<file path="src/rtl/fphub_pkg.sv">
// Shared definitions for the HUB floating-point datapath: the normaliser
// FSM state encoding and the mantissa/shift width derivations.
package fphub_pkg;

   typedef enum logic [1:0] {
      IDLE  = 2'd0,
      SHIFT = 2'd1,
      DONE  = 2'd2
   } state_e;

   // Magnitude width once the sign bit has been stripped from the extended mantissa.
   function automatic int calc_w(input int m, input int extra_bits, input int sign_bit);
      return m + extra_bits - sign_bit;
   endfunction

   function automatic int calc_shift_width(input int w);
      return $clog2(w - 1);
   endfunction

   localparam int W_DEFAULT           = calc_w(23, 7, 1);
   localparam int SHIFT_WIDTH_DEFAULT = calc_shift_width(W_DEFAULT);

endpackage

</file>
<file path="src/rtl/lz_window.sv">
// Leading-zero count over the top STEP bits of a magnitude, saturating at STEP.
// Purely combinational; bounds how far the normaliser may shift in one cycle.
module lz_window #(
   parameter int W    = 29,
   parameter int STEP = 4,
   parameter int ZW   = 6
) (
   input  logic [W-1:0]  mant,
   output logic [ZW-1:0] z
);

   logic found_s;

   // Scan from the MSB down; the first set bit fixes the count.
   always_comb begin
      found_s = 1'b0;
      z       = ZW'(STEP);
      for (int i = 0; i < STEP; i++) begin
         if (!found_s && mant[W-1-i]) begin
            z       = ZW'(i);
            found_s = 1'b1;
         end else begin
            found_s = found_s;
         end
      end
   end

endmodule

</file>
<file path="src/rtl/norm_shifter.sv">
// Iterative mantissa normaliser: shifts the magnitude left by at most STEP
// positions per cycle until its MSB is set, adjusting the exponent and
// flushing to zero when the exponent would reach or pass 0.
module norm_shifter
   import fphub_pkg::*;
#(
   parameter  int M                   = 23,
   parameter  int extra_bits_mantissa = 7,
   parameter  int sign_mantissa_bit   = 1,
   parameter  int E                   = 8,
   parameter  int STEP                = 4,
   localparam int W                   = calc_w(M, extra_bits_mantissa, sign_mantissa_bit),
   localparam int SHIFT_WIDTH         = calc_shift_width(W)
) (
   input  logic                   clk,
   input  logic                   rst,
   input  logic                   in_valid,
   output logic                   in_ready,
   input  logic [W-1:0]           in_mant,
   input  logic [E-1:0]           in_exp,
   input  logic                   in_sign,
   output logic                   out_valid,
   input  logic                   out_ready,
   output logic [W-1:0]           out_mant,
   output logic [E-1:0]           out_exp,
   output logic                   out_sign,
   output logic [SHIFT_WIDTH:0]   out_shift,
   output logic                   out_zero,
   output logic                   out_underflow
);

   localparam int ZW = SHIFT_WIDTH + 1;
   localparam int CW = (E > ZW) ? E : ZW;

   state_e              state_q, state_d;
   logic [W-1:0]        mant_q, mant_d;
   logic [E-1:0]        exp_q, exp_d;
   logic                sign_q, sign_d;
   logic [ZW-1:0]       count_q, count_d;
   logic                zero_q, zero_d;
   logic                underflow_q, underflow_d;

   logic [ZW-1:0]       z_s;
   logic [CW-1:0]       exp_ext_s;
   logic [CW-1:0]       z_ext_s;

   lz_window #(
      .W    (W),
      .STEP (STEP),
      .ZW   (ZW)
   ) u_lz_window (
      .mant (mant_q),
      .z    (z_s)
   );

   assign exp_ext_s = CW'(exp_q);
   assign z_ext_s   = CW'(z_s);

   // Next-state and datapath update for the accept / shift / hold sequence.
   always_comb begin
      state_d     = state_q;
      mant_d      = mant_q;
      exp_d       = exp_q;
      sign_d      = sign_q;
      count_d     = count_q;
      zero_d      = zero_q;
      underflow_d = underflow_q;

      case (state_q)
         IDLE: begin
            if (in_valid) begin
               sign_d      = in_sign;
               underflow_d = 1'b0;
               if (in_mant == {W{1'b0}}) begin
                  // Zero reports the detector's all-zero code and skips shifting.
                  mant_d  = {W{1'b0}};
                  exp_d   = {E{1'b0}};
                  count_d = {1'b1, {SHIFT_WIDTH{1'b0}}};
                  zero_d  = 1'b1;
                  state_d = DONE;
               end else begin
                  mant_d  = in_mant;
                  exp_d   = in_exp;
                  count_d = {ZW{1'b0}};
                  zero_d  = 1'b0;
                  state_d = SHIFT;
               end
            end else begin
               state_d = IDLE;
            end
         end
         SHIFT: begin
            if (z_s == {ZW{1'b0}}) begin
               state_d = DONE;
            end else if (exp_ext_s <= z_ext_s) begin
               mant_d      = {W{1'b0}};
               exp_d       = {E{1'b0}};
               underflow_d = 1'b1;
               state_d     = DONE;
            end else begin
               mant_d  = mant_q << z_s;
               exp_d   = exp_q - E'(z_s);
               count_d = count_q + z_s;
               // A saturated window may hide more zeros, so look again.
               if (z_s < ZW'(STEP)) begin
                  state_d = DONE;
               end else begin
                  state_d = SHIFT;
               end
            end
         end
         DONE: begin
            if (out_ready) begin
               state_d = IDLE;
            end else begin
               state_d = DONE;
            end
         end
         default: begin
            state_d = IDLE;
         end
      endcase
   end

   // State and result registers.
   always_ff @(posedge clk or posedge rst) begin
      if (rst) begin
         state_q     <= IDLE;
         mant_q      <= {W{1'b0}};
         exp_q       <= {E{1'b0}};
         sign_q      <= 1'b0;
         count_q     <= {ZW{1'b0}};
         zero_q      <= 1'b0;
         underflow_q <= 1'b0;
      end else begin
         state_q     <= state_d;
         mant_q      <= mant_d;
         exp_q       <= exp_d;
         sign_q      <= sign_d;
         count_q     <= count_d;
         zero_q      <= zero_d;
         underflow_q <= underflow_d;
      end
   end

   assign in_ready      = (state_q == IDLE);
   assign out_valid     = (state_q == DONE);
   assign out_mant      = mant_q;
   assign out_exp       = exp_q;
   assign out_sign      = sign_q;
   assign out_shift     = count_q;
   assign out_zero      = zero_q;
   assign out_underflow = underflow_q;

endmodule

</file>
<file path="config.mk">
export PLATFORM = ihp-sg13g2
export DESIGN_NAME = norm_shifter
export DESIGN_NICKNAME = d
export VERILOG_FILES = /design/src/rtl/fphub_pkg.sv /design/src/rtl/lz_window.sv /design/src/rtl/norm_shifter.sv
export SDC_FILE = /design/constraint.sdc
export NUM_CORES = 1
export LEC_CHECK = 0
export BUFFER_PORTS_ARGS = -buffer_cell sg13g2_buf_2
export CORE_MARGIN = 20
export CORE_UTILIZATION = 26
export DETAILED_ROUTE_END_ITERATION = 12
export PLACE_DENSITY_LB_ADDON = 0.1
export SETUP_SLACK_MARGIN = 0.4
export SLEW_MARGIN = 20
export SYNTH_ARGS = -nofsm -noshare
export SYNTH_HDL_FRONTEND = slang
export SYNTH_HIERARCHICAL = 1
export SYNTH_SLANG_ARGS = --single-unit
</file>
<file path="constraint.sdc">
create_clock -name clk -period 2.6 [get_ports clk]
set_clock_uncertainty 0.05 [all_clocks]
set_input_delay 0.26 -clock clk [delete_from_list [all_inputs] [get_ports clk]]
set_output_delay 0.26 -clock clk [all_outputs]
set_load 0.01 [all_outputs]
</file>
==> metrics.csv, run 1 <==
metric,value,unit
share of cells above drive strength 1,18.7,%
Rows,44,
sequential element share of the synthesized area,31.6,%
vias in the first global route,4506,
"count leader, synth",mux2_1,
clock latency on the worst-skew pair,0.18,ns
fmax,0.487,GHz
Core ar.,28100,µm²
number of synthesized register bits,48,
Port Buffer Count,89,
max-cap violations,0,
routability cong.,0.515,
synth top area cells,"dfrbpq_1 (32%), mux2_1 (15%), o21ai_1 (7.1%), a21oi_1 (6.0%), nor2_1 (3.8%)",
Starting Density,26.5,%
synth unique cells,36,
CP Max Fanout,8,
Synth top area share,31.6,%
TritonCTS clock tree,done,
final wirelength,22.7,mm
vias per inst,6.78,
num ports,90,
global route overflow,0,
CP peak stage delay,0.26,ns
"Cell Chain, Critical Path","nand2b_1, a21oi_2, buf_1, buf_1, mux2_1, mux2_1, and2_1, a21oi_1, nor2_1, a21oi_1, o21ai_1",
yosys warns,4,
TritonRoute pass-1 iters,4,
Tap Cells,0,
clock buffer count from CTS,9,
cell family with most CP delay,buffers and inverters,
die area,43700,µm²
Crit-path slowest cell,buf_1,
Die Width,209,µm
Vias,4163,
CTS Root Cell,buf_8,
syn_area_per_cell,14.7,µm²
GRT Util Overall,6.90,%
net count reported at finish,658,
Worst Path Required,2.61,ns
crit path kind,register to register,
"antenna viol nets, final",0,
initial antenna violation count,0,
pins over their fanout limit,0,
first-pass GRT wire length,33.8,mm
pwr dens,618,nW/µm²
Sink Count,48,
Detailed Route Iter0 Violations,193,
crit end category,register,
H-tree depth,3,
CP Launch Type,register,
leakage,1260,nW
Avg WL per Cell,37.0,µm
DRC Markers,0,
dpl hpwl,18.6,mm
Worst Max-Slew Pin Slew,0.334,ns
largest area contributor in the netlist,dfrbpq_1,
max-slew violations,0,
Hold Crit Class,input port to register,
Antenna diodes,0,
Synth Cell Area,7440,µm²
fillers,1951,
Min Hold Slack,0.216,ns
setup violators final,0,
buffer and inverter count on the worst path,2,
count of final hold-check violations,0,
pin count of the biggest net entering global routing,25,
peak supply drop,6.15,mV
status,completed,
post-route setup TNS,0,ns
Storage cell area,2350,µm²
period utilization,79.0,%
Post-synth top cells,"mux2_1 (60), o21ai_1 (58), a21oi_1 (49)",
Mapped Cells,505,
CP arrival,2.07,ns
P&R area growth vs syn,14.1,%
Max Buffers Root-to-Sink,2,
Die Ht,209,µm
normalized max-slew margin,86.7,%
RSZ-0062 raised after global routing,false,
"Reg clk slew, reported paths",0.03,ns
multi-input logic area,4600,µm²
Tmin final,2.05,ns
primary flip-flop cell chosen by synthesis mapping,dfrbpq_1,
## worst paths after layout
path	startpoint	to	slack (ns)	cells past startpoint
max in group asynchronous	rst	out_mant[4]$_DFFE_PP0P_	1.59	4
worst max register to register	out_mant[26]$_DFFE_PP0P_	out_mant[12]$_DFFE_PP0P_	0.55	11
worst min register to register	out_underflow$_DFFE_PP0P_	out_underflow$_DFFE_PP0P_	0.24	2
worst min-delay path	in_sign	out_sign$_DFFE_PP0P_	0.22	2
min in group asynchronous	rst	out_sign$_DFFE_PP0P_	0.30	2
worst max-delay path	out_mant[26]$_DFFE_PP0P_	out_mant[12]$_DFFE_PP0P_	0.55	11
## registers in the layout (all words and copies together) (netlist names)
signal and cells:
out_mant 29, out_exp 8, out_zero 1, out_underflow 1
out_sign 1, state_q 2, out_shift 6
## layout by cell type, fill, tap and decap left out, types with 2 or more instances in the layout
cell type and instances:
a21o_1 8, a21oi_1 48, a21oi_2 3, a221oi_1 18, a22oi_1 18, and2_1 14
and3_1 19, buf_1 45, buf_2 96, buf_8 9, dfrbpq_1 48, inv_1 15
mux2_1 60, mux4_1 5, nand2_1 20, nand2b_1 17, nand3_1 7, nand3b_1 2
nand4_1 4, nor2_1 38, nor2_2 2, nor2b_1 8, nor3_1 9, nor3_2 2
nor4_1 9, o21ai_1 58, or2_1 5, or3_1 5, tielo 3, xnor2_1 12
xor2_1 2
## power breakdown
| part | switching, mW | internal [mW] | total [mW] |
|---|---|---|---|
| clock network | 0.204 | 0.255 | 0.460 |
| registers | 0.265 | 1.45 | 1.71 |
| logic | 1.67 | 1.40 | 3.07 |
| total | 2.14 | 3.10 | 5.24 |
## layer usage
layer / global-route usage, % / wire length (µm)
Metal5: 0 / 17
Metal3: 12.1 / 11300
Metal4: 0 / 300
Metal2: 15.8 / 11100
## cell type report
type / count / share of cell area [%]
Sequential cell: 48 / 27.7
Clock buffer: 9 / 2.50
Timing Repair Buffer: 142 / 14.3
Multi-Input combinational cell: 397 / 54.3
Tie cell: 3 / 0.257
Inverter: 15 / 0.963
## per-stage QoR
step	instances	utilization [%]	instance area, µm²	setup slack [ns]	total power, mW
3_5_place_dp	598	29.1	8180	0.327	4.73
4_1_cts	609	29.9	8410	0.406	5.22
3_3_place_gp	598	29.1	8180	0.410	4.75
6_report	614	30.2	8480	0.546	5.24
5_1_grt	614	30.2	8480	0.396	5.62
2_1_floorplan	507	-	7450	0.770	3.80
## worst register-to-register path: stages (launching register included)
cell,delay [ns]
dfrbpq_1,0.25
nand2b_1,0.13
a21oi_2,0.15
buf_1,0.22
buf_1,0.26
mux2_1,0.23
mux2_1,0.17
and2_1,0.10
a21oi_1,0.13
nor2_1,0.06
a21oi_1,0.12
o21ai_1,0.07
## repair_timing
item	4_1_cts	5_1_grt
hold buffers	0	0
pin swaps	0	3
setup buffers	2	5
gates resized for setup	0	9
gates cloned	0	0
endpoints found under the setup margin	13	41
## kinds of logic after synthesis
kind of cell    Yosys count  synth area share [%]
buf+inv                  59                  6.61
xor+xnor                 14                  2.73
other cells               1                0.0976
mux                      65                  17.2
flops                    48                  31.6
simple gates            165                  20.8
compound gates          153                  20.9
(Power assumes the default switching activity.)
==> inputs of run 2 (changes only) <==
- clock period: 2.6 -> 1.9 ns (I/O delays scaled with it)
==> metrics.csv, run 2 (synthesis results as in run 1) <==
metric,value,unit
Port Buffer Count,89,
"Reg clk slew, reported paths",0.03,ns
multi-input logic area,4660,µm²
pin count of the biggest net entering global routing,25,
CP Launch Type,register,
status,completed,
fmax,0.546,GHz
GRT Util Overall,7.04,%
num ports,90,
RSZ-0062 raised after global routing,true,
Rows,44,
die area,43700,µm²
P&R area growth vs syn,26.5,%
Inst Count DP,625,
CP Max Fanout,3,
CP arrival,1.84,ns
Final Instance Area,9410,µm²
Finished Core Util,33.5,%
Layout Cells excl Fill,676,
Placement Setup Slack,-0.0643,ns
first-pass GRT wire length,34.4,mm
vias per inst,6.43,
vias in the first global route,4630,
PnR Total Power,8.06,mW
pwr dens,857,nW/µm²
H-tree depth,3,
wl on Metal2,11.6,mm
Storage cell area,2360,µm²
Tap Cells,0,
Worst Path Required,1.91,ns
period utilization,96.3,%
Sink Count,48,
Vias,4350,
Hold Buf Count CTS,0,
setup ws final,0.0699,ns
cells on worst reg2reg path,14,
"commonest non-fill, non-tap cell in the layout",buf_2,
clock latency on the worst-skew pair,0.19,ns
max-cap violations,0,
setup violators final,0,
CTS Root Cell,buf_8,
share of cells above drive strength 1,24.3,%
hold path depth,2,
Core ar.,28100,µm²
DR WL Metal3,11.2,mm
Min Hold Slack,0.144,ns
most frequent cells in the layout,"buf_2 (109), buf_1 (73), mux2_1 (60)",
count of final hold-check violations,0,
Detailed Route Iter0 Violations,184,
peak supply drop,8.77,mV
Post-DP Area,8440,µm²
Max Buffers Root-to-Sink,2,
initial antenna violation count,0,
crit path kind,register to register,
fillers,1927,
DRC Markers,0,
pins over their fanout limit,0,
Metal4 wire len,249,µm
global route overflow,0,
dpl hpwl,18.7,mm
"antenna viol nets, final",0,
max FFs per register,29,
Die Width,209,µm
TritonRoute pass-1 iters,4,
max-slew violations,0,
Avg WL per Cell,34.1,µm
normalized max-slew margin,85.3,%
crit end category,register,
final wirelength,23.1,mm
post-route setup TNS,0,ns
TritonCTS clock tree,done,
Hold Crit Class,input port to register,
clock buffer count from CTS,9,
net count reported at finish,713,
Antenna diodes,0,
leakage,1210,nW
Starting Density,26.5,%
Worst Max-Slew Pin Slew,0.369,ns
Tmin final,1.83,ns
routability cong.,0.512,
Die Ht,209,µm
==> run 2: changes by cell type in the layout (fill, tap and decap cells not counted), sizes merged <==
cell and delta:
buf +62
==> run 2: routing by layer <==
| layer | GRT usage (%) | part of all wire, % | up-vias |
|---|---|---|---|
| Metal3 | 12.3 | 49 | 49 |
| Metal4 | 0 | 1.1 | 2 |
| Metal2 | 16.3 | 50 | 2080 |
| Metal5 | 0 | 0.013 | - |
| Metal1 | - | - | 2219 |
==> run 2: critical path, cell delays in order, from the launching register on <==
cell and delay [ns]:
dfrbpq_2 0.21, buf_1 0.08, nor2_1 0.04, nor3_2 0.17
xnor2_1 0.14, nand4_1 0.16, o21ai_1 0.13, a221oi_1 0.13
o21ai_1 0.14, buf_1 0.12, buf_8 0.08, buf_16 0.07
buf_16 0.06, nand2b_1 0.06, nand3_1 0.07
==> run 2: area by class of cell <==
cell class	count	share of cell area, %
Clock buffer	16	2.80
Tie cell	3	0.231
Multi-Input combinational cell	397	49.6
Sequential cell	48	25.1
Timing Repair Buffer	197	21.5
Inverter	15	0.868
==> run 2: repair_timing <==
action,4_1_cts,5_1_grt
gates resized for setup,27,37
setup buffers,22,13
endpoints found under the setup margin,46,46
gates cloned,0,0
pin swaps,22,24
==> run 2: path summary, 6_finish.rpt <==
path	to	from	slack, ns
min reg2reg	out_underflow$_DFFE_PP0P_	out_underflow$_DFFE_PP0P_	0.24
max reg2reg	out_exp[6]$_DFFE_PP0P_	out_mant[25]$_DFFE_PP0P_	0.07
min in group asynchronous	out_mant[14]$_DFFE_PP0P_	rst	0.27
max	out_exp[6]$_DFFE_PP0P_	out_mant[25]$_DFFE_PP0P_	0.07
min	out_sign$_DFFE_PP0P_	in_sign	0.14
max in group asynchronous	out_shift[5]$_DFFE_PP0P_	rst	0.94
==> run 2: report_power, final <==
group          switching [mW]  internal (mW)
registers               0.341           1.99
clock network           0.295          0.390
logic                    2.50           2.55
total                    3.13           4.92
==> inputs of run 3 (changes only) <==
- ABC_AREA: unset -> 1
- clock period: 1.9 -> 1.6 ns (I/O delays scaled with it)
==> metrics.csv, run 3 <==
metric,value,unit
status,completed,
"antenna viol nets, final",0,
syn_area_per_cell,11.7,µm²
synth unique cells,32,
period utilization,98.9,%
Mapped Cells,651,
Tap Cells,0,
Starting Density,26.8,%
net count reported at finish,947,
CP arrival,1.60,ns
count of final hold-check violations,0,
DRC Markers,0,
RSZ-0062 raised after global routing,true,
DR WL Metal3,10.8,mm
Sink Count,48,
synth top area cells,"dfrbpq_1 (31%), nand2_1 (17%), a21oi_1 (7.6%), nand3_1 (7.4%), o21ai_1 (6.7%)",
Core ar.,28300,µm²
TritonCTS clock tree,done,
global route overflow,0,
final wirelength,25.3,mm
max-slew violations,0,
crit end category,register,
TritonRoute pass-1 iters,4,
Synth Cell Area,7600,µm²
yosys warns,4,
Worst Max-Slew Pin Slew,0.262,ns
pwr dens,1080,nW/µm²
r2r startpoint,out_mant[28]$_DFFE_PP0P_,
Die Ht,211,µm
CP Launch Type,register,
pins over their fanout limit,0,
Layout Cells excl Fill,909,
NetSw,4.86,mW
Die Width,211,µm
"count leader, synth",nand2_1,
post-route setup TNS,0,ns
crit path kind,register to register,
Hold Crit Class,input port to register,
Placement Setup Slack,-0.0521,ns
Post-DP Area,9280,µm²
Antenna diodes,0,
"Reg clk slew, reported paths",0.04,ns
wl on Metal2,13.7,mm
routability cong.,0.505,
primary flip-flop cell chosen by synthesis mapping,dfrbpq_1,
Post-synth top cells,"nand2_1 (174), a21oi_1 (64), nand3_1 (62)",
CP Max Fanout,6,
Rows,44,
share of cells above drive strength 1,28.1,%
H-tree depth,3,
clock buffer count from CTS,9,
normalized max-slew margin,89.5,%
num ports,90,
die area,44500,µm²
Port Buffer Count,89,
Metal4 wire len,863,µm
largest area contributor in the netlist,dfrbpq_1,
combinational power share,68.2,%
Vias,5228,
Detailed Route Iter0 Violations,283,
initial antenna violation count,0,
Avg WL per Cell,27.9,µm
number of synthesized register bits,48,
Synth top area share,31.0,%
leakage,1160,nW
critical path startpoint,out_mant[28]$_DFFE_PP0P_,
Worst Hold Launch,in_mant[0],
P&R area growth vs syn,39.1,%
dpl hpwl,20.9,mm
setup violators final,0,
first-pass GRT wire length,37.9,mm
Clock power frac,7.2,%
uppermost routed layer,Metal4,
"commonest non-fill, non-tap cell in the layout",buf_1,
Max Buffers Root-to-Sink,2,
Storage cell area,2360,µm²
GRT Util Overall,7.56,%
vias per inst,5.75,
fillers,1962,
Sw Share,42.5,%
Worst Path Required,1.61,ns
peak supply drop,34.0,mV
clock latency on the worst-skew pair,0.19,ns
most frequent cells in the layout,"buf_1 (137), nand2_1 (130), buf_2 (113)",
vias in the first global route,5307,
sequential fraction of design power,24.6,%
Int Pwr,6.57,mW
CTS Root Cell,buf_8,
Min Hold Slack,0.102,ns
pin count of the biggest net entering global routing,13,
setup ws final,0.0178,ns
sequential element share of the synthesized area,31.0,%
multi-input logic area,4730,µm²
fmax,0.632,GHz
Final Instance Area,10600,µm²
max-cap violations,0,
Tmin final,1.58,ns
max FFs per register,29,
Inst Count DP,838,
## run 3: area by class of cell
| class | count | share of cell area, % |
|---|---|---|
| multi-input cells | 516 | 44.8 |
| repair buffers | 280 | 27.3 |
| flip-flops and latches | 48 | 22.3 |
| inverters | 47 | 3.00 |
| clock buffers | 15 | 2.42 |
| tie cells | 3 | 0.206 |
## run 3: path summary, 6_finish.rpt
check                                           endpoint  slack [ns]  depth (start not counted)
min in group asynchronous       out_mant[13]$_DFFE_PP0P_        0.22                          2
worst max-delay path             out_mant[6]$_DFFE_PP0P_        0.02                         17
worst min register to register      out_zero$_DFFE_PP0P_        0.25                          2
max in group asynchronous       out_mant[26]$_DFFE_PP0P_        0.87                          4
worst max register to register   out_mant[6]$_DFFE_PP0P_        0.02                         17
worst min-delay path             out_mant[0]$_DFFE_PP0P_        0.10                          3
## run 3: what timing repair did
item	in CTS	in global routing
endpoints found under the hold margin	0	0
endpoints found under the setup margin	46	46
pin swaps	26	36
setup buffers	39	17
hold buffers	0	0
cloned	0	0
gates resized for setup	63	42
## run 3: critical path, stage by stage (launching register included)
cell	delay, ns
dfrbpq_2	0.20
inv_4	0.03
nand3_1	0.04
nand2_2	0.07
buf_8	0.10
inv_8	0.04
nor2_2	0.03
o21ai_1	0.14
nand2_2	0.07
nand2_2	0.04
nand2_2	0.05
nand2_2	0.04
nand2_2	0.07
a21oi_2	0.09
buf_8	0.12
buf_16	0.08
nand3_1	0.13
nand2_1	0.05
## run 3: cells by family (layout without fill, tap and decap cells)
logic type / count (synthesis) / after routing / synth area share, %
buf+inv: 86 / 342 / 10.1
other cells: 1 / 3 / 0.0955
mux: 2 / 2 / 0.478
compound gates: 149 / 149 / 18.7
simple gates: 357 / 357 / 38.1
xor+xnor: 8 / 8 / 1.53
flops: 48 / 48 / 31.0
## run 3: through the flow
| stage | utilization [%] | power, mW |
|---|---|---|
| 3_3_place_gp | 32.7 | 9.16 |
| 6_report | 37.3 | 11.4 |
| 5_1_grt | 37.3 | 12.3 |
| 4_1_cts | 35.9 | 10.9 |
| 3_5_place_dp | 32.7 | 9.16 |
| 2_1_floorplan | - | 6.63 |
## run 3: routing by layer
layer	up-vias	track usage, %
Metal4	0	0
Metal1	2712	-
Metal5	-	0
Metal2	2372	19.2
Metal3	144	11.8
## run 3: power by group through the flow
stage	Combinational, mW	Clock [mW]	Sequential (mW)
final	7.80	0.821	2.81
after CTS	7.23	0.834	2.81
after detailed placement	6.33	0	2.82
after floorplan	3.82	0	2.81
after global placement	6.34	0	2.81
after global routing	8.55	0.881	2.88
